--- config.mk ---
export PLATFORM = asap7
export DESIGN_NAME = charlieplex_keyscan
export DESIGN_NICKNAME = d
export VERILOG_FILES = /design/src/rtl/charlieplex_keyscan.sv
export SDC_FILE = /design/constraint.sdc
export NUM_CORES = 1
export LEC_CHECK = 0
export ABC_AREA = 0
export BUFFER_PORTS_ARGS = -buffer_cell BUFx4_ASAP7_75t_R
export CORE_ASPECT_RATIO = 0.9
export CORE_UTILIZATION = 54
export CORNER = TC
export DETAILED_ROUTE_END_ITERATION = 16
export PLACE_DENSITY = 0.87
export SYNTH_ARGS = -nofsm -noshare
export SYNTH_HDL_FRONTEND = slang
export SYNTH_SLANG_ARGS = --single-unit
--- constraint.sdc ---
# times in ps, capacitances in fF
create_clock -name clk -period 360 [get_ports clk]
set_input_delay 54 -clock clk [delete_from_list [all_inputs] [get_ports clk]]
set_output_delay 54 -clock clk [all_outputs]
set_load 10 [all_outputs]
--- src/rtl/charlieplex_keyscan.sv ---
// Charlieplexed key-matrix scanner: drives one pin low at a time, samples
// the rest and streams key press/release events on a valid/ready port.
//
// Ports:
//   clk, rst_n      system clock, asynchronous active-low reset
//   enable          scan enable, checked only at the end of a phase
//   in              raw pulled-up pad inputs (asynchronous)
//   out_en          pad output enable, one-hot while scanning, else 0
//   out_value       pad output value, tied low
//   event_valid     event pending
//   event_ready     consumer accepts the pending event
//   event_index     key index of the pending event
//   event_pressed   1 = press, 0 = release
//   key_state       current scanned key state, 1 = pressed
module charlieplex_keyscan #(
   parameter int PINCOUNT      = 4,
   parameter int SETTLE_CYCLES = 8,
   parameter int INDEXBITS     = $clog2(PINCOUNT*(PINCOUNT-1))
) (
   input  logic                             clk,
   input  logic                             rst_n,
   input  logic                             enable,
   input  logic [PINCOUNT-1:0]              in,
   output logic [PINCOUNT-1:0]              out_en,
   output logic [PINCOUNT-1:0]              out_value,
   output logic                             event_valid,
   input  logic                             event_ready,
   output logic [INDEXBITS-1:0]             event_index,
   output logic                             event_pressed,
   output logic [PINCOUNT*(PINCOUNT-1)-1:0] key_state
);

   localparam int NKEYS = PINCOUNT*(PINCOUNT-1);
   localparam int PW    = $clog2(PINCOUNT);
   localparam int CW    = $clog2(SETTLE_CYCLES+1);

   localparam logic [PW-1:0] PMAX = PW'(PINCOUNT-1);
   localparam logic [CW-1:0] CMAX = CW'(SETTLE_CYCLES-1);

   typedef enum logic [2:0] {
      S_IDLE,
      S_DRIVE,
      S_SAMPLE,
      S_COMPARE,
      S_WAIT
   } state_t;

   state_t               state_q, state_d;
   logic [PW-1:0]        d_q, d_d;
   logic [PW-1:0]        s_q, s_d;
   logic [CW-1:0]        cnt_q, cnt_d;
   logic [PINCOUNT-1:0]  sync1_q, sync1_d;
   logic [PINCOUNT-1:0]  sync2_q, sync2_d;
   logic [PINCOUNT-1:0]  sample_q, sample_d;
   logic [PINCOUNT-1:0]  out_en_q, out_en_d;
   logic                 ev_valid_q, ev_valid_d;
   logic [INDEXBITS-1:0] ev_index_q, ev_index_d;
   logic                 ev_pressed_q, ev_pressed_d;
   logic [NKEYS-1:0]     ks_q, ks_d;

   logic [INDEXBITS-1:0] k;
   logic                 pressed;
   logic                 last_s;
   logic                 phase_end;
   logic [PW-1:0]        d_next;

   // Sense pins below the drive pin keep their number, those above
   // shift down by one, so every drive pin owns PINCOUNT-1 slots.
   function automatic logic [INDEXBITS-1:0] key_idx(
      input logic [PW-1:0] dv,
      input logic [PW-1:0] sv
   );
      int idx;
      idx = int'(dv) * (PINCOUNT-1)
          + ((sv < dv) ? int'(sv) : int'(sv) - 1);
      return INDEXBITS'(idx);
   endfunction

   always_comb begin
      state_d      = state_q;
      d_d          = d_q;
      s_d          = s_q;
      cnt_d        = cnt_q;
      sample_d     = sample_q;
      out_en_d     = out_en_q;
      ev_valid_d   = ev_valid_q;
      ev_index_d   = ev_index_q;
      ev_pressed_d = ev_pressed_q;
      ks_d         = ks_q;
      sync1_d      = in;
      sync2_d      = sync1_q;

      k         = key_idx(d_q, s_q);
      pressed   = ~sample_q[s_q];
      last_s    = (s_q == PMAX);
      d_next    = (d_q == PMAX) ? '0 : d_q + PW'(1);
      phase_end = 1'b0;

      unique case (state_q)
         S_IDLE: begin
            if (enable) begin
               state_d  = S_DRIVE;
               d_d      = '0;
               cnt_d    = '0;
               out_en_d = PINCOUNT'(1);
            end
         end
         S_DRIVE: begin
            if (cnt_q == CMAX) begin
               state_d = S_SAMPLE;
            end else begin
               cnt_d = cnt_q + CW'(1);
            end
         end
         S_SAMPLE: begin
            sample_d = sync2_q;
            s_d      = '0;
            state_d  = S_COMPARE;
         end
         S_COMPARE: begin
            if (s_q != d_q && pressed != ks_q[k]) begin
               ev_valid_d   = 1'b1;
               ev_index_d   = k;
               ev_pressed_d = pressed;
               state_d      = S_WAIT;
            end else if (last_s) begin
               phase_end = 1'b1;
            end else begin
               s_d = s_q + PW'(1);
            end
         end
         S_WAIT: begin
            if (ev_valid_q && event_ready) begin
               ks_d[ev_index_q] = ev_pressed_q;
               ev_valid_d       = 1'b0;
               if (last_s) begin
                  phase_end = 1'b1;
               end else begin
                  s_d     = s_q + PW'(1);
                  state_d = S_COMPARE;
               end
            end
         end
         default: begin
            state_d = S_IDLE;
         end
      endcase

      // Next drive pin is selected here so out_en changes on the same
      // edge that closes the phase.
      if (phase_end) begin
         d_d = d_next;
         s_d = '0;
         if (enable) begin
            state_d  = S_DRIVE;
            cnt_d    = '0;
            out_en_d = PINCOUNT'(1) << d_next;
         end else begin
            state_d  = S_IDLE;
            out_en_d = '0;
         end
      end
   end

   always_ff @(posedge clk or negedge rst_n) begin
      if (!rst_n) begin
         state_q      <= S_IDLE;
         d_q          <= '0;
         s_q          <= '0;
         cnt_q        <= '0;
         sync1_q      <= '1;
         sync2_q      <= '1;
         sample_q     <= '1;
         out_en_q     <= '0;
         ev_valid_q   <= 1'b0;
         ev_index_q   <= '0;
         ev_pressed_q <= 1'b0;
         ks_q         <= '0;
      end else begin
         state_q      <= state_d;
         d_q          <= d_d;
         s_q          <= s_d;
         cnt_q        <= cnt_d;
         sync1_q      <= sync1_d;
         sync2_q      <= sync2_d;
         sample_q     <= sample_d;
         out_en_q     <= out_en_d;
         ev_valid_q   <= ev_valid_d;
         ev_index_q   <= ev_index_d;
         ev_pressed_q <= ev_pressed_d;
         ks_q         <= ks_d;
      end
   end

   assign out_en        = out_en_q;
   assign out_value     = '0;
   assign event_valid   = ev_valid_q;
   assign event_index   = ev_index_q;
   assign event_pressed = ev_pressed_q;
   assign key_state     = ks_q;

endmodule

--- asap7_excerpts/config.mk ---
# Some lines of asap7/config.mk
# A value set with ?= is a default, which the design's own settings replace.
export DONT_USE_CELLS          = *x1p*_ASAP7* *xp*_ASAP7*
export DONT_USE_CELLS          += SDF* ICG*
export IO_PLACER_H             ?= M4
export IO_PLACER_V             ?= M5
export MIN_ROUTING_LAYER       ?= M2
export MIN_CLK_ROUTING_LAYER   ?= M4
export MAX_ROUTING_LAYER       ?= M7
--- asap7_excerpts/tech.lef ---
# Some lines of asap7/lef/asap7_tech_1x_201209.lef
LAYER M1
  TYPE ROUTING ;
  DIRECTION VERTICAL ;
  PITCH 0.036 ;
  WIDTH 0.018 ;
END M1
LAYER M2
  TYPE ROUTING ;
  DIRECTION HORIZONTAL ;
  WIDTH 0.018 ;
  PITCH 0.045 0.036 ;
END M2
LAYER M3
  TYPE ROUTING ;
  DIRECTION VERTICAL ;
  PITCH 0.036 ;
  WIDTH 0.018 ;
END M3
LAYER M4
  TYPE ROUTING ;
  DIRECTION HORIZONTAL ;
  PITCH 0.048 ;
  WIDTH 0.024 ;
END M4
LAYER M5
  TYPE ROUTING ;
  DIRECTION VERTICAL ;
  PITCH 0.048 ;
  WIDTH 0.024 ;
END M5
LAYER M6
  TYPE ROUTING ;
  DIRECTION HORIZONTAL ;
  PITCH 0.064 ;
  WIDTH 0.032 ;
END M6
LAYER M7
  TYPE ROUTING ;
  DIRECTION VERTICAL ;
  PITCH 0.064 ;
  WIDTH 0.032 ;
  TYPE ROUTING ;
  DIRECTION VERTICAL ;
END M7
# Some lines of asap7/lef/asap7sc7p5t_28_R_1x_220121a.lef
SITE asap7sc7p5t
  CLASS CORE ;
  SIZE 0.054 BY 0.270 ;
END asap7sc7p5t
--- asap7_excerpts/setRC.tcl ---
# Some lines of asap7/setRC.tcl
# Resistance in kohm and capacitance in fF, per um of wire. Final timing uses extracted values instead.
set_layer_rc -layer M2 -resistance 4.62311E-02 -capacitance 1.84542E-01
set_layer_rc -layer M3 -resistance 3.63251E-02 -capacitance 1.53955E-01
set_layer_rc -layer M4 -resistance 2.03083E-02 -capacitance 1.89434E-01
set_layer_rc -layer M5 -resistance 1.93005E-02 -capacitance 1.71593E-01
set_layer_rc -layer M6 -resistance 1.18619E-02 -capacitance 1.76146E-01
set_layer_rc -layer M7 -resistance 1.25311E-02 -capacitance 1.47030E-01
set_wire_rc -signal -resistance 3.23151E-02 -capacitance 1.73323E-01
set_wire_rc -clock -resistance 5.13971E-02 -capacitance 1.44549E-01
--- asap7_excerpts/cells.lib ---
/* Excerpt of the cell library that the flow read, with its values unchanged. It holds, for a
   selection of cell families, the type with the most instances after synthesis (run 1). It also
   covers part of the worst setup path after layout (run 1). Some of that path's arcs have their
   delay table, with only the index points near the path's slews and loads. Of an arc's conditions,
   only those that set its delay on the path are kept. The other tables are samples, cut to their
   first index points. All files have the units and conditions of the first. Other cells, attributes
   and tables are omitted. */
/* asap7/lib/NLDM/asap7sc7p5t_AO_RVT_TT_nldm_211120.lib.gz */
library (asap7sc7p5t_AO_RVT_TT_nldm_211120) {
  delay_model : table_lookup;
  capacitive_load_unit (1,ff);
  leakage_power_unit : "1pW";
  time_unit : "1ps";
  voltage_unit : "1V";
  nom_temperature : 25;
  nom_voltage : 0.7;
  operating_conditions (PVT_0P7V_25C) {
    process : 1;
    temperature : 25;
    voltage : 0.7;
  }
  lu_table_template (delay_template_7x7_x1) {
    variable_1 : input_net_transition;
    variable_2 : total_output_net_capacitance;
  }
  power_lut_template (power_template_7x7_x1) {
    variable_1 : input_transition_time;
    variable_2 : total_output_net_capacitance;
  }
  cell (AO21x1_ASAP7_75t_R) {
    area : 0.08748;
    leakage_power () {
      value : 121.333;
    }
    pin (Y) {
      direction : output;
      function : "(A1 * A2) + (B)";
      internal_power () {
        related_pin : "B";
        when : "(!A1 * !A2)";
        rise_power (power_template_7x7_x1) {
          index_1 ("5, 10");
          index_2 ("0.72, 1.44");
          values ( \
            "0.101072, 0.105126", \
            "0.096912, 0.100737" \
          );
        }
      }
    }
    pin (A1) {
      direction : input;
      capacitance : 0.556025;
    }
    pin (A2) {
      direction : input;
      capacitance : 0.57002;
    }
    pin (B) {
      direction : input;
      capacitance : 0.570737;
    }
  }
  cell (AO21x2_ASAP7_75t_R) {
    area : 0.10206;
    pin (Y) {
      direction : output;
      function : "(A1 * A2) + (B)";
      timing () {
        related_pin : "A1";
        timing_sense : positive_unate;
        timing_type : combinational;
        cell_rise (delay_template_7x7_x1) {
          index_1 ("5, 10, 20");
          index_2 ("1.44, 2.88, 5.76");
          values ( \
            "20.2842, 23.944, 30.2981", \
            "21.4301, 25.0835, 31.4383", \
            "23.6579, 27.293, 33.6409" \
          );
        }
      }
    }
    pin (A1) {
      direction : input;
      capacitance : 0.556339;
    }
    pin (A2) {
      direction : input;
      capacitance : 0.5718;
    }
    pin (B) {
      direction : input;
      capacitance : 0.572446;
    }
  }
  cell (AOI21x1_ASAP7_75t_R) {
    area : 0.11664;
    pin (Y) {
      direction : output;
      function : "(!A1 * !B) + (!A2 * !B)";
      timing () {
        related_pin : "B";
        timing_sense : negative_unate;
        timing_type : combinational;
        when : "(A1 * !A2)";
        cell_fall (delay_template_7x7_x1) {
          index_1 ("5, 10, 20");
          index_2 ("1.44, 2.88");
          values ( \
            "8.50153, 12.1318", \
            "10.2108, 13.9394", \
            "13.32, 17.3159" \
          );
        }
      }
    }
    pin (A1) {
      direction : input;
      capacitance : 1.11252;
    }
    pin (A2) {
      direction : input;
      capacitance : 0.963289;
    }
    pin (B) {
      direction : input;
      capacitance : 1.13437;
    }
  }
}
/* asap7/lib/NLDM/asap7sc7p5t_INVBUF_RVT_TT_nldm_220122.lib.gz */
library (asap7sc7p5t_INVBUF_RVT_TT_nldm_211120) {
  lu_table_template (delay_template_7x7_x1) {
    variable_1 : input_net_transition;
    variable_2 : total_output_net_capacitance;
  }
  cell (BUFx3_ASAP7_75t_R) {
    area : 0.08748;
    pin (Y) {
      direction : output;
      function : "A";
      timing () {
        related_pin : "A";
        timing_sense : positive_unate;
        timing_type : combinational;
        cell_rise (delay_template_7x7_x1) {
          index_1 ("10, 20, 40");
          index_2 ("1.44, 2.88, 5.76");
          values ( \
            "17.108, 19.5031, 23.7218", \
            "20.3993, 22.7706, 26.961", \
            "25.6271, 28.069, 32.3295" \
          );
        }
      }
    }
    pin (A) {
      direction : input;
      capacitance : 0.62959;
    }
  }
  cell (INVx1_ASAP7_75t_R) {
    area : 0.04374;
    leakage_power () {
      value : 51.1588;
    }
    pin (Y) {
      direction : output;
      function : "!A";
    }
    pin (A) {
      direction : input;
      capacitance : 0.619928;
    }
  }
  cell (INVx6_ASAP7_75t_R) {
    area : 0.11664;
    pin (Y) {
      direction : output;
      function : "!A";
      timing () {
        related_pin : "A";
        timing_sense : negative_unate;
        timing_type : combinational;
        cell_rise (delay_template_7x7_x1) {
          index_1 ("10, 20, 40");
          index_2 ("5.76, 11.52");
          values ( \
            "9.53525, 13.4342", \
            "12.6904, 17.1762", \
            "17.0422, 23.2415" \
          );
        }
      }
    }
    pin (A) {
      direction : input;
      capacitance : 3.48244;
    }
  }
}
/* asap7/lib/NLDM/asap7sc7p5t_SEQ_RVT_TT_nldm_220123.lib */
library (asap7sc7p5t_SEQ_RVT_TT_nldm_220123) {
  lu_table_template (delay_template_7x7) {
    variable_1 : input_net_transition;
    variable_2 : total_output_net_capacitance;
  }
  power_lut_template (passive_power_template_7x1) {
    variable_1 : input_transition_time;
  }
  cell (DFFASRHQNx1_ASAP7_75t_R) {
    area : 0.37908;
    leakage_power () {
      value : 288.555;
    }
    pin (QN) {
      direction : output;
      function : "IQN";
      timing () {
        related_pin : "CLK";
        timing_sense : non_unate;
        timing_type : rising_edge;
        cell_fall (delay_template_7x7) {
          index_1 ("40, 80, 160");
          index_2 ("1.44, 2.88, 5.76");
          values ( \
            "68.8819, 77.9739, 91.4094", \
            "77.1001, 86.1947, 99.6339", \
            "88.3227, 97.4044, 110.844" \
          );
        }
      }
    }
    pin (CLK) {
      direction : input;
      capacitance : 0.462899;
      internal_power () {
        when : "(!D * !RESETN * !SETN * !QN)";
        rise_power (passive_power_template_7x1) {
          index_1 ("5, 10");
          values ( \
            "0.267014, 0.264108" \
          );
        }
      }
    }
    pin (D) {
      direction : input;
      capacitance : 0.561679;
    }
    pin (RESETN) {
      direction : input;
      capacitance : 0.73979;
    }
    pin (SETN) {
      direction : input;
      capacitance : 1.07945;
    }
    ff (IQN,IQNN) {
      clear : "!SETN";
      clocked_on : "CLK";
      next_state : "!D";
      preset : "!RESETN";
    }
  }
}
/* asap7/lib/NLDM/asap7sc7p5t_SIMPLE_RVT_TT_nldm_211120.lib.gz */
library (asap7sc7p5t_SIMPLE_RVT_TT_nldm_211120) {
  lu_table_template (delay_template_7x7_x1) {
    variable_1 : input_net_transition;
    variable_2 : total_output_net_capacitance;
  }
  cell (AND3x1_ASAP7_75t_R) {
    area : 0.08748;
    leakage_power () {
      value : 100.76;
    }
    pin (Y) {
      direction : output;
      function : "(A * B * C)";
    }
    pin (A) {
      direction : input;
      capacitance : 0.589755;
    }
    pin (B) {
      direction : input;
      capacitance : 0.553015;
    }
    pin (C) {
      direction : input;
      capacitance : 0.55229;
    }
  }
  cell (AND3x4_ASAP7_75t_R) {
    area : 0.20412;
    pin (Y) {
      direction : output;
      function : "(A * B * C)";
      timing () {
        related_pin : "A";
        timing_sense : positive_unate;
        timing_type : combinational;
        cell_rise (delay_template_7x7_x1) {
          index_1 ("20, 40");
          index_2 ("5.76, 11.52, 23.04");
          values ( \
            "33.8923, 40.8977, 53.2733", \
            "39.3627, 46.4841, 58.8559" \
          );
        }
      }
    }
    pin (A) {
      direction : input;
      capacitance : 0.994911;
    }
    pin (B) {
      direction : input;
      capacitance : 0.952843;
    }
    pin (C) {
      direction : input;
      capacitance : 0.984791;
    }
  }
  cell (OR3x1_ASAP7_75t_R) {
    area : 0.08748;
    pin (Y) {
      direction : output;
      function : "(A) + (B) + (C)";
      timing () {
        related_pin : "A";
        timing_sense : positive_unate;
        timing_type : combinational;
        cell_rise (delay_template_7x7_x1) {
          index_1 ("10, 20, 40");
          index_2 ("0.72, 1.44");
          values ( \
            "14.9804, 18.0349", \
            "17.8554, 20.9173", \
            "21.6362, 24.7738" \
          );
        }
      }
    }
    pin (A) {
      direction : input;
      capacitance : 0.591509;
    }
    pin (B) {
      direction : input;
      capacitance : 0.553062;
    }
    pin (C) {
      direction : input;
      capacitance : 0.553348;
    }
  }
}
Word level (Yosys, flattened, before mapping)
Index checks and enable logic that the tools add are counted.
Word-level totals
  input bits: 8
  register bits: 45
Cells by class
  muxes and demuxes: 41
  order comparisons: 5
  add/subtract/negate cells: 5
  shifts and indexed selects: 1
  multipliers: 1
  equality and inequality tests: 17
  reduce and logical (&&, ||, !) cells: 14
  bitwise logic cells: 1
Operators by type and width (count)
  2-to-1 mux 4 bit: 9
  2-to-1 mux 3 bit: 6
  != test 3 bit (second input constant): 6
  2-to-1 mux 2 bit: 8
  case mux 3 bit (5 select lines): 1
  bitwise mux 12 bit: 1
  less-than comparator 4 x 5 -> 1 bit (second input constant): 2
  2-to-1 mux 1 bit: 9
  case mux 4 bit (2 select lines): 1
  == test 3 x 2 -> 1 bit (second input constant): 2
  case mux 2 bit (3 select lines): 1
  AND reduction 2 bit: 3
  AND reduction 3 bit: 2
  nonzero test 2 bit: 3
  AND reduction 5 bit: 1
  adder 2 x 1 -> 2 bit (second input constant): 2
  adder 4 x 1 -> 4 bit (second input constant): 1
  adder 4 bit: 1
  binary-select mux 1 bit (select 4 bit): 1
  demux 1 bit (select 4 bit): 1
  == test 2 bit (second input constant): 2
  == test 4 x 3 -> 1 bit (second input constant): 1
  greater-or-equal comparator 4 x 1 -> 1 bit (second input constant): 1
  multiplier 2 x 2 -> 4 bit (second input constant): 1
  other kinds (15): 19

Logic depth before layout (Yosys ltp)
Gate-level depths: netlist (run 1).
  depth after elaboration: 11
  gate-level depth with buffers: 12

Worst setup path before layout (run 1)
OpenSTA, ideal clock, no wires.
  kind: register to register
  start point: reg d_q[1]
  end point: reg cnt_q[2]
  setup time: 20.8 ps
  setup slack: -15.6 ps
  data arrival time: 354.8 ps
  cell stages (with the launch flop): 11
  clock period less this slack: 375.6 ps
  cell sequence: DFFASRHQNx1 > BUFx4f > OR3x1 > AND5x1 > AO21x2 > AOI21x1 > OR5x1 > AND3x4 > NAND2x2 > BUFx6f > OA222x2
On the way
  word-level cells in the longest chain between the ends: 10
RTL lines
  from (decl): RTL line 49  | logic [PW-1:0] d_q, d_d;
  from (signal assigned): RTL line 168  | d_q <= '0;
  from (signal assigned): RTL line 181  | d_q <= d_d;
  parallel branches: the longest is 6 deep, another holds multiplier 2 x 2 -> 4 bit
  logical AND 1 bit *: RTL line 121  | if (s_q != d_q && pressed != ks_q[k]) begin
  2-to-1 mux 1 bit *: RTL line 121
  case mux 1 bit (2 select lines) *: RTL line 99  | unique case (state_q)
  2-to-1 mux 4 bit *: RTL line 151  | if (phase_end) begin
  named net cnt_d[2]: RTL line 51  | logic [CW-1:0] cnt_q, cnt_d;
  to (signal assigned): RTL line 183  | cnt_q <= cnt_d;
  to (decl): RTL line 51
Mark *: on every way through the listed nets, which the timed path passes. The select of a mux whose other input is x is not followed.
A chain may end at the register's enable or synchronous reset.

Final worst setup path (run 1)
  start point: reg s_q[0]
  end point: reg s_q[1]
On the way
  word-level cells in the longest chain between the ends: 11
RTL lines
  from (decl): RTL line 50  | logic [PW-1:0] s_q, s_d;
  from (signal assigned): RTL line 169  | s_q <= '0;
  from (signal assigned): RTL line 182  | s_q <= s_d;
  subtractor 2 x 1 -> 3 bit or less-than comparator 2 bit (tied branches): RTL line 75  | + ((sv < dv) ? int'(sv) : int'(sv) - 1);
  2-to-1 mux 4 bit: RTL line 75
  adder 4 bit: RTL line 75
  binary-select mux 1 bit (select 4 bit): RTL line 121
  2-to-1 mux 1 bit (implied by the code): RTL line 121
  != test 1 bit: RTL line 121
  logical AND 1 bit: RTL line 121
  2-to-1 mux 1 bit: RTL line 121
  case mux 1 bit (2 select lines): RTL line 99
  != test 3 bit (no source line) or nonzero test 4 bit (tied branches)
  AND reduction 3 bit (no source line)
Parallel ways exist; a longest one is shown, timed or not. The select of a mux whose other input is x is not followed.

Use of the excerpt's cells after synthesis (run 1)
Instances and area
  DFFASRHQNx1: count 45, area 17.059 sq um
  INVx1: count 42, area 1.837 sq um
  AO21x1: count 24, area 2.100 sq um
  AND3x1: count 23, area 2.012 sq um
  AOI21x1: count 19, area 2.216 sq um
  OR3x1: count 17, area 1.487 sq um
  BUFx3: count 3, area 0.262 sq um
  AND3x4: count 1, area 0.204 sq um
  AO21x2: count 1, area 0.102 sq um
  types not in the excerpt (35): count 140, area 15.017 sq um
  total: count 315, area 42.297 sq um

Worst setup path after layout (run 1), arc by arc
Loads are pin plus wire capacitance. Wire resistance can move a delay away from a plain table lookup.
Start of the path
  kind: register to register
  clock arrival at the launching flip-flop: 58.0 ps
Arcs
  DFFASRHQNx1: pins CLK to QN, edge in and out rise to fall, input wire delay 0.0 ps, input slew 45.7 ps, output load 2.85 fF, cell delay 78.8 ps, arrival at the output 136.9 ps
  BUFx6f: pins A to Y, edge in and out fall to fall, input wire delay 0.2 ps, input slew 38.2 ps, output load 11.50 fF, cell delay 31.7 ps, arrival at the output 168.7 ps
  INVx6: pins A to Y, edge in and out fall to rise, input wire delay 2.6 ps, input slew 21.4 ps, output load 5.64 fF, cell delay 12.7 ps, arrival at the output 184.0 ps
  OR3x1: pins A to Y, edge in and out rise to rise, input wire delay 0.5 ps, input slew 14.4 ps, output load 0.70 fF, cell delay 16.1 ps, arrival at the output 200.7 ps
  AND5x1: pins E to Y, edge in and out rise to rise, input wire delay 0.1 ps, input slew 10.3 ps, output load 0.76 fF, cell delay 41.2 ps, arrival at the output 241.9 ps
  AO21x2: pins A1 to Y, edge in and out rise to rise, input wire delay 0.1 ps, input slew 17.5 ps, output load 1.25 fF, cell delay 22.6 ps, arrival at the output 264.6 ps
  AOI21x1: pins B to Y, edge in and out rise to fall, input wire delay 0.1 ps, input slew 11.1 ps, output load 2.71 fF, cell delay 13.8 ps, arrival at the output 278.5 ps
  BUFx6f: pins A to Y, edge in and out fall to fall, input wire delay 0.2 ps, input slew 22.7 ps, output load 3.59 fF, cell delay 22.5 ps, arrival at the output 301.2 ps
  AOI22x1: pins B1 to Y, edge in and out fall to rise, input wire delay 0.2 ps, input slew 9.1 ps, output load 1.34 fF, cell delay 16.1 ps, arrival at the output 317.6 ps
  AND3x4: pins A to Y, edge in and out rise to rise, input wire delay 0.2 ps, input slew 28.5 ps, output load 7.13 fF, cell delay 37.4 ps, arrival at the output 355.1 ps
  BUFx3: pins A to Y, edge in and out rise to rise, input wire delay 0.5 ps, input slew 25.2 ps, output load 1.72 fF, cell delay 22.2 ps, arrival at the output 377.8 ps
  AND3x1: pins C to Y, edge in and out rise to rise, input wire delay 0.1 ps, input slew 9.9 ps, output load 0.68 fF, cell delay 24.0 ps, arrival at the output 401.9 ps
  OR3x1: pins B to Y, edge in and out rise to rise, input wire delay 0.0 ps, input slew 12.2 ps, output load 1.02 fF, cell delay 17.5 ps, arrival at the output 419.4 ps
End of the path
  data arrival time: 419.6 ps
  required time: 402.6 ps
  setup slack: -17.0 ps

==> results_dict.tcl, run 1 <==
set metrics [dict create \
    skew_ps 7.84 \
    ys_types 44 \
    internal_power_uw 394 \
    cts_buffers 5 \
    route.m4.wl_um 103 \
    worst_slack_ps -17.0 \
    synthArstFlopShare 1.00 \
    drcViolationCount 0 \
    vias 3289 \
    critPathKind "flop to flop" \
    final-seq-area_um2 17.1 \
    slowest_stage "DFFASRHQNx1" \
    p_sw_uw 367 \
    r2r_cells 12 \
    maxCapViolCount 0 \
    max_freq_ghz 2.65 \
    start_kind "flop" \
    power.total_uw 761 \
    hold_class "input pin to asynchronous set/reset pin" \
    routedWlPerCell_um 1.80 \
    route.antenna.remaining_nets 0 \
    top_layer_used "M6" \
    critPathBufInv 4 \
    hold_viol_final 0 \
    power.share.clock 0.099 \
    seq_area_frac_synth 0.403 \
    cts_tree "built" \
    area_growth_pct 24.1 \
    reg2reg_to "s_q[1]" \
    final_area_um2 52.5 \
    setup_viol 14 \
    multi_input_area_um2 21.3 \
    io_pins 34 \
    antennaDiodeCount 0 \
    tightest_slew_ps 119 \
    routed_wl_um 865 \
    ir_drop_mv 4.51 \
    instances_no_fill 481 \
    wl_m3_um 426 \
    worstPathMaxFanout 8 \
    cts-htree-levels 2 \
    power.leakage_nw 43.5 \
    die_h_um 10.4 \
    final_cell_mix "DFFASRHQNx1, TIEHIx1, INVx1, BUFx4, BUFx3" \
    dieWidth_um 11.3 \
    finalWeightedCongestion 0.582 \
    cpLargestDelayFamily "simple AND/OR/NAND/NOR gates" \
    pre_cts_ws_ps -15.2 \
    violations "negative setup slack" \
    clk_latency_ps 61 \
    p_comb_frac 0.634 \
    min_period_ps 377 \
    grt.total_usage 0.0910 \
    first_pass_iters 4 \
    nNetsFinal 428 \
    die-area_um2 118 \
    powerDensity_mw_per_mm2 14500 \
    postLayoutCoreUtil 0.698 \
    worstPathCellList "BUFx6f, INVx6, OR3x1, AND5x1, AO21x2, AOI21x1, BUFx6f, AOI22x1, AND3x4, BUFx3, AND3x1, OR3x1" \
    status "finished, violations left" \
    worst_hold_slack_ps 3.43 \
    grt_overflow 0 \
    cts.sinks 45 \
    rrSetupSlack_ps -17 \
    rsz0062_at_grt "yes" \
    drt_iter0_markers 92 \
    avgSynthCellArea_um2 0.134 \
    ys_ff_latch 45 \
    final_layout_size_suffix_gt1_frac 0.325 \
    postSynthCellCount 315 \
    dp_hpwl_um 616 \
    worstPathArrival_ps 420 \
    yosysWarnings 1 \
    synthesis.area_um2 42.3 \
    nFillCells 374 \
    rows 30 \
    dpl_cell_area_um2 49.4 \
    root_buffer "BUFx2" \
    grt_pass1_wl_um 1390 \
    seqPwrFrac 0.267 \
    clockBufferDepth 2 \
    slew_headroom 0.629 \
    fin_crit_sh 1.05 \
    crit_required_ps 403 \
    grt_pass1_vias 3067 \
    start_util 0.562 \
    port_buffers 29 \
    reg2reg_from "s_q[0]" \
    grt_max_degree 46 \
    viasPerCell 6.84 \
    dominantRegCellSynth "DFFASRHQNx1" \
    placed_cells 455 \
    swShare 0.482 \
    tns_ps -156 \
    slew_violations 0 \
    core_um2 75.2 \
    slowest_delay_ps 79 \
    wl_m2_um 297 \
    path_clk_slew_ps 50 \
    endpoint_kind "flop" \
]
## routing by layer
metal | vias up | global-route usage
M2 | 1760 | 0.212
M4 | 45 | 0.0255
M1 | 1231 | -
M6 | 0 | 0
M7 | - | 0
M5 | 5 | 0.0327
M3 | 248 | 0.176
## how the worst max path moves through the flow
| stage | start | endpoint | slack, ps | cells after the start |
|---|---|---|---|---|
| 2_1_floorplan | d_q[1] | cnt_q[2] | -8 | 11 |
| 3_3_place_gp | s_q[0] | cnt_q[2] | -7 | 10 |
| 3_5_place_dp | s_q[0] | cnt_q[2] | -15 | 10 |
| 4_1_cts | s_q[0] | d_q[1] | -14 | 12 |
| 5_1_grt | d_q[1] | cnt_q[2] | -23 | 11 |
| 6_report | s_q[0] | s_q[1] | -17 | 12 |
## cell families after synthesis
| kind of cell | Yosys count | share of synthesized area |
|---|---|---|
| fa+ha+maj | 2 | 0.00620 |
| xor+xnor | 2 | 0.00793 |
| flops | 45 | 0.403 |
| compound gates | 85 | 0.231 |
| simple gates | 112 | 0.247 |
| other cells | 2 | 0.00207 |
| buf+inv | 67 | 0.102 |
## cell usage after synthesis (2+ instances only)
cell type | instances | share of area
AOI22x1 | 2 | 0.0069
AOI21x1 | 19 | 0.052
AO22x1 | 3 | 0.0093
OA21x2 | 12 | 0.029
BUFx3 | 3 | 0.0062
OR3x1 | 17 | 0.035
OR2x2 | 4 | 0.0083
OA211x2 | 5 | 0.014
INVx2 | 2 | 0.0028
OR4x1 | 4 | 0.0097
AOI211x1 | 3 | 0.012
AO21x1 | 24 | 0.050
MAJx2 | 2 | 0.0062
AND5x1 | 2 | 0.0055
AND4x1 | 9 | 0.022
NAND2x2 | 3 | 0.010
BUFx12f | 2 | 0.012
NOR2x1 | 22 | 0.046
BUFx2 | 13 | 0.022
NAND2x1 | 11 | 0.023
AO32x1 | 4 | 0.011
AND2x2 | 13 | 0.027
OAI21x1 | 5 | 0.014
INVx1 | 42 | 0.043
BUFx6f | 3 | 0.010
AND3x1 | 23 | 0.048
AO221x1 | 2 | 0.0069
DFFASRHQNx1 | 45 | 0.40
## state kept, by name, summed over array words and instances, names as in the netlist
signal         cells
event_valid        1
out_en             4
event_index        4
event_pressed      1
sample_q           4
d_q                2
sync1_q            4
cnt_q              4
state_q            3
key_state         12
s_q                2
sync2_q            4
## what timing repair did
action / 4_1_cts / 5_1_grt
setup buffers: 6 / 6
gates resized for setup: 4 / 7
endpoints found under the hold margin: 4 / 0
hold buffers: 4 / 0
pin swaps: 5 / 18
cloned: 2 / 0
endpoints found under the setup margin: 15 / 21
## area by class of cell
type | count | area share
sequential | 45 | 0.325
timing repair buffer | 72 | 0.138
clock inverter | 3 | 0.00972
multi-input combinational | 202 | 0.406
inverter | 45 | 0.0403
tie | 49 | 0.0408
tap | 60 | 0.0333
clock buffer | 5 | 0.00694
## power by group through the flow
| stage | logic, mW | registers (mW) | clock network [mW] |
|---|---|---|---|
| final | 0.483 | 0.203 | 0.0753 |
| after global routing | 0.497 | 0.207 | 0.0793 |
| after CTS | 0.448 | 0.203 | 0.0745 |
| after detailed placement | 0.428 | 0.208 | 0 |
| after global placement | 0.422 | 0.207 | 0 |
| after floorplan | 0.356 | 0.196 | 0 |
Note: power is estimated with default switching activity, not from simulation.
==> run 2, diff against run 1 <==
--- a/config.mk
+++ b/config.mk
@@ -10,8 +10,10 @@
 export CORE_ASPECT_RATIO = 0.9
 export CORE_UTILIZATION = 54
 export CORNER = TC
+export CTS_BUF_LIST = BUFx16f_ASAP7_75t_R
 export DETAILED_ROUTE_END_ITERATION = 16
-export PLACE_DENSITY = 0.87
+export PLACE_DENSITY = 0.82
+export RECOVER_POWER = 25
 export SYNTH_ARGS = -nofsm -noshare
 export SYNTH_HDL_FRONTEND = slang
 export SYNTH_SLANG_ARGS = --single-unit
==> results_dict.tcl, run 2 (synthesis gave the netlist of run 1 again) <==
set metrics [dict create \
    tightest_slew_ps 217 \
    grt_pass1_wl_um 1440 \
    root_buffer "BUFx16f" \
    port_buffers 29 \
    routedWlPerCell_um 1.83 \
    core_um2 75.2 \
    start_kind "flop" \
    clockBufferDepth 2 \
    cts_tree "built" \
    reg2reg_to "cnt_q[0]" \
    violations "negative setup slack" \
    grt.total_usage 0.0939 \
    grt_pass1_vias 3104 \
    p_comb_frac 0.558 \
    hold_viol_final 0 \
    cts-htree-levels 2 \
    reg2reg_from "s_q[0]" \
    cts_buffers 5 \
    final_cell_mix "DFFASRHQNx1, TIEHIx1, INVx1, BUFx4" \
    worst_slack_ps -12.0 \
    worst_hold_slack_ps 20.9 \
    routed_wl_um 864 \
    final_layout_size_suffix_gt1_frac 0.307 \
    slowest_delay_ps 66 \
    power.leakage_nw 43.9 \
    nNetsFinal 418 \
    min_period_ps 372 \
    drcViolationCount 0 \
    start_util 0.562 \
    internal_power_uw 476 \
    power.share.clock 0.200 \
    vias 3230 \
    cts.sinks 45 \
    hp-start "in[1]" \
    slew_headroom 0.321 \
    die-area_um2 118 \
    critPathKind "flop to flop" \
    worstPathArrival_ps 395 \
    whs_path_depth 1 \
    powerDensity_mw_per_mm2 16100 \
    maxCapViolCount 0 \
    max_freq_ghz 2.69 \
    slowest_stage "DFFASRHQNx1" \
    grt_max_degree 46 \
    holdBufCountCts 0 \
    slew_violations 0 \
    skew_ps 2.91 \
    status "finished, violations left" \
    ir_drop_mv 6.27 \
    area_growth_pct 25.0 \
    viasPerCell 6.86 \
    drt_iter0_markers 132 \
    die_h_um 10.4 \
    r2r_cells 10 \
    first_pass_iters 4 \
    endpoint_kind "flop" \
    rrSetupSlack_ps -12 \
    final_area_um2 52.9 \
    rsz0062_at_grt "yes" \
    power.total_uw 849 \
    dpl_cell_area_um2 49.4 \
    worstPathCellList "BUFx6f, INVx4, OR3x1, AND5x1, AO21x2, AOI21x1, OR5x1, AND3x4, NAND2x1, OA21x2" \
    io_pins 34 \
    largest_reg_flops 12 \
    swShare 0.440 \
    rows 30 \
    setup_viol 15 \
    hold_class "input pin to flop" \
    finalWeightedCongestion 0.595 \
    crit_required_ps 383 \
    worstPathMaxFanout 10 \
    dieWidth_um 11.3 \
    hold_path_end "sync1_q[1]" \
    p_sw_uw 373 \
    grt_overflow 0 \
    route.antenna.remaining_nets 0 \
    fin_crit_sh 1.03 \
    seqPwrFrac 0.242 \
    clk_latency_ps 41 \
    dp_hpwl_um 629 \
    nFillCells 408 \
    path_clk_slew_ps 13 \
    antennaDiodeCount 0 \
]
run 2: metrics by stage:
stage / TNS, ps / cells / worst slack, ps / util
floorplan: -14.9 / 362 / -8.00 / -
global placement: -10.4 / 455 / -3.84 / 0.657
detailed placement: -29.7 / 455 / -11.2 / 0.657
CTS: -35.6 / 469 / -5.60 / 0.699
global route: -241 / 471 / -18.9 / 0.703
finish: -122 / 471 / -12.0 / 0.703
run 2: worst max-delay path by stage:
stage	slack (ps)	to	startpoint	cells past startpoint
2_1_floorplan	-8	cnt_q[2]	d_q[1]	11
3_3_place_gp	-4	out_en[2]	s_q[1]	9
3_5_place_dp	-11	cnt_q[2]	s_q[0]	10
4_1_cts	-6	cnt_q[2]	s_q[0]	11
5_1_grt	-19	s_q[0]	s_q[1]	10
6_report	-12	cnt_q[0]	s_q[0]	10
run 2: area by class of cell:
| class | instances | area [um2] | area share |
|---|---|---|---|
| multi-input cells | 202 | 21.1 | 0.400 |
| flip-flops and latches | 45 | 17.1 | 0.323 |
| repair buffers | 62 | 6.34 | 0.120 |
| tie cells | 49 | 2.14 | 0.0405 |
| inverters | 45 | 2.08 | 0.0394 |
| well taps | 60 | 1.75 | 0.0331 |
| clock buffers | 5 | 1.60 | 0.0303 |
| clock inverters | 3 | 0.758 | 0.0143 |
run 2: critical path: cells and delay by family (launching register included):
family | cells | cell delay (ps)
buffers and inverters | 2 | 44
flip-flops | 1 | 66
AO/OA/AOI/OAI | 3 | 70
AND/OR/NAND/NOR | 5 | 170
run 2: routing by layer:
layer	track usage	wire, um	vias up
M3	0.186	442	210
M5	0.0313	31	0
M6	0	0	0
M1	-	-	1213
M2	0.216	296	1771
M7	0	0	-
M4	0.0255	94	36
run 2: power groups by stage:
stage	clock (mW)	combinational (mW)	sequential, mW
6_report	0.170	0.474	0.205
3_3_place_gp	0	0.422	0.206
5_1_grt	0.176	0.490	0.208
4_1_cts	0.171	0.447	0.205
2_1_floorplan	0	0.356	0.196
3_5_place_dp	0	0.427	0.207
run 2: timing repair:
| item | in CTS | in global routing |
|---|---|---|
| endpoints found under the setup margin | 9 | 21 |
| cloned | 2 | 0 |
| setup buffers | 4 | 2 |
| hold endpoints to repair | 0 | 0 |
| gates resized for setup | 5 | 1 |
| pin swaps | 10 | 4 |
==> run 3, diff against run 2 <==
--- a/config.mk
+++ b/config.mk
@@ -10,7 +10,6 @@
 export CORE_ASPECT_RATIO = 0.9
 export CORE_UTILIZATION = 54
 export CORNER = TC
-export CTS_BUF_LIST = BUFx16f_ASAP7_75t_R
 export DETAILED_ROUTE_END_ITERATION = 16
 export PLACE_DENSITY = 0.82
 export RECOVER_POWER = 25
==> results_dict.tcl, run 3 (synthesis gave the netlist of run 1 again) <==
set metrics [dict create \
    ir_drop_mv 3.99 \
    core_um2 75.2 \
    viasPerCell 6.59 \
    grt.busiest_layer "M2" \
    wl_m2_um 299 \
    root_buffer "BUFx2" \
    cts_tree "built" \
    die-area_um2 118 \
    skew_ps 7.49 \
    drt_iter0_markers 90 \
    antennaDiodeCount 0 \
    swShare 0.485 \
    p_sw_uw 359 \
    port_buffers 29 \
    pre_cts_ws_ps -11.2 \
    rsz0062_at_grt "yes" \
    powerDensity_mw_per_mm2 14300 \
    rows 30 \
    tightest_slew_ps 215 \
    die_h_um 10.4 \
    grtUsagem3 0.182 \
    wl_m3_um 420 \
    setup_viol 20 \
    final_layout_size_suffix_gt1_frac 0.315 \
    route.m4.wl_um 92 \
    crit_required_ps 405 \
    clockBufferDepth 2 \
    seqPwrFrac 0.273 \
    route.antenna.remaining_nets 0 \
    power.total_uw 741 \
    finalWeightedCongestion 0.595 \
    io_pins 34 \
    grt_max_degree 46 \
    max_freq_ghz 2.66 \
    area_growth_pct 22.9 \
    worst_slack_ps -16.4 \
    grtUsagem4 0.0272 \
    routedWlPerCell_um 1.76 \
    endpoint_kind "flop" \
    start_kind "flop" \
    internal_power_uw 381 \
    use_m2 0.214 \
    cts_buffers 5 \
    worst_hold_slack_ps 9.25 \
    slew_violations 0 \
    rrSetupSlack_ps -16 \
    drcViolationCount 0 \
    hold_viol_final 0 \
    power.leakage_nw 42.2 \
    slew_headroom 0.329 \
    min_period_ps 376 \
    dp_hpwl_um 629 \
    cts-htree-levels 2 \
    start_util 0.562 \
    power.share.clock 0.107 \
    nNetsFinal 423 \
    vias 3138 \
    grt_overflow 0 \
    clk_latency_ps 61 \
    worstPathMaxFanout 8 \
    status "finished, violations left" \
    grt_pass1_vias 3039 \
    path_clk_slew_ps 51 \
    fin_crit_sh 1.05 \
    critPathKind "flop to flop" \
    dieWidth_um 11.3 \
    largest_reg_flops 12 \
    first_pass_iters 6 \
    violations "negative setup slack" \
    hold_class "input pin to flop" \
    grt_pass1_wl_um 1420 \
    maxCapViolCount 0 \
    cts.sinks 45 \
    grt.total_usage 0.0916 \
    p_comb_frac 0.620 \
    routed_wl_um 838 \
    final_cell_mix "DFFASRHQNx1, TIEHIx1, INVx1, BUFx4, BUFx3" \
    worstPathArrival_ps 422 \
]
run 3: changes by cell type in the layout (fill, tap and decap cells not counted), sizes merged:
cell | previous run | this run
BUF | 67 | 72
run 3: layer usage:
metal | vias to the layer above | part of all wire
M7 | - | 0
M6 | 0 | 0
M5 | 0 | 0.030
M4 | 31 | 0.11
M3 | 206 | 0.50
M2 | 1678 | 0.36
M1 | 1223 | -
run 3: what timing repair did:
| item | 4_1_cts | 5_1_grt |
|---|---|---|
| gates resized for setup | 5 | 1 |
| setup buffers | 6 | 1 |
| endpoints found under the setup margin | 19 | 21 |
| hold endpoints to repair | 4 | 0 |
| gates cloned | 2 | 0 |
| pin swaps | 8 | 3 |
| hold buffers | 4 | 0 |
run 3: final cells by class:
class | count | area [um2]
clock buffers | 5 | 0.365
clock inverters | 3 | 0.758
fillers | 430 | 23.3
inverters | 45 | 2.08
multi-input cells | 202 | 21.1
flip-flops and latches | 45 | 17.1
well taps | 60 | 1.75
tie cells | 49 | 2.14
repair buffers | 67 | 6.66
run 3: final timing paths:
check	from	to	depth (start not counted)
worst max-delay path	s_q[0]	cnt_q[2]	11
worst min-delay path	in[0]	sync1_q[0]	2
worst max register to register	s_q[0]	cnt_q[2]	11
worst min register to register	sync1_q[0]	sync2_q[0]	1
max in group asynchronous	rst_n	sample_q[1]	1
min in group asynchronous	rst_n	key_state[6]	1
run 3: power by group through the flow:
stage          Sequential (mW)  Combinational, mW  Clock, mW
2_1_floorplan            0.196              0.356          0
3_3_place_gp             0.206              0.422          0
3_5_place_dp             0.207              0.427          0
4_1_cts                  0.203              0.450     0.0797
5_1_grt                  0.206              0.475     0.0843
6_report                 0.203              0.459     0.0792
run 3: worst max-delay path, cell delays in order (launching register included):
cell and delay, ps:
DFFASRHQNx1 74, BUFx6f 27, BUFx6f 19, NOR2x2 7, AO21x1 26, AOI21x1 11
AO32x1 30, AOI22x1 20, OR5x1 54, AND3x4 33, NAND2x2 21, OA222x2 37
run 3: through the flow:
step                TNS, ps   util  instances  instance area, um2
finish                 -198  0.691        476                52.0
global route           -366  0.691        476                52.0
CTS                    -127  0.690        475                51.9
detailed placement    -29.7  0.657        455                49.4
global placement      -10.4  0.657        455                49.4
floorplan             -14.9      -        362                44.5
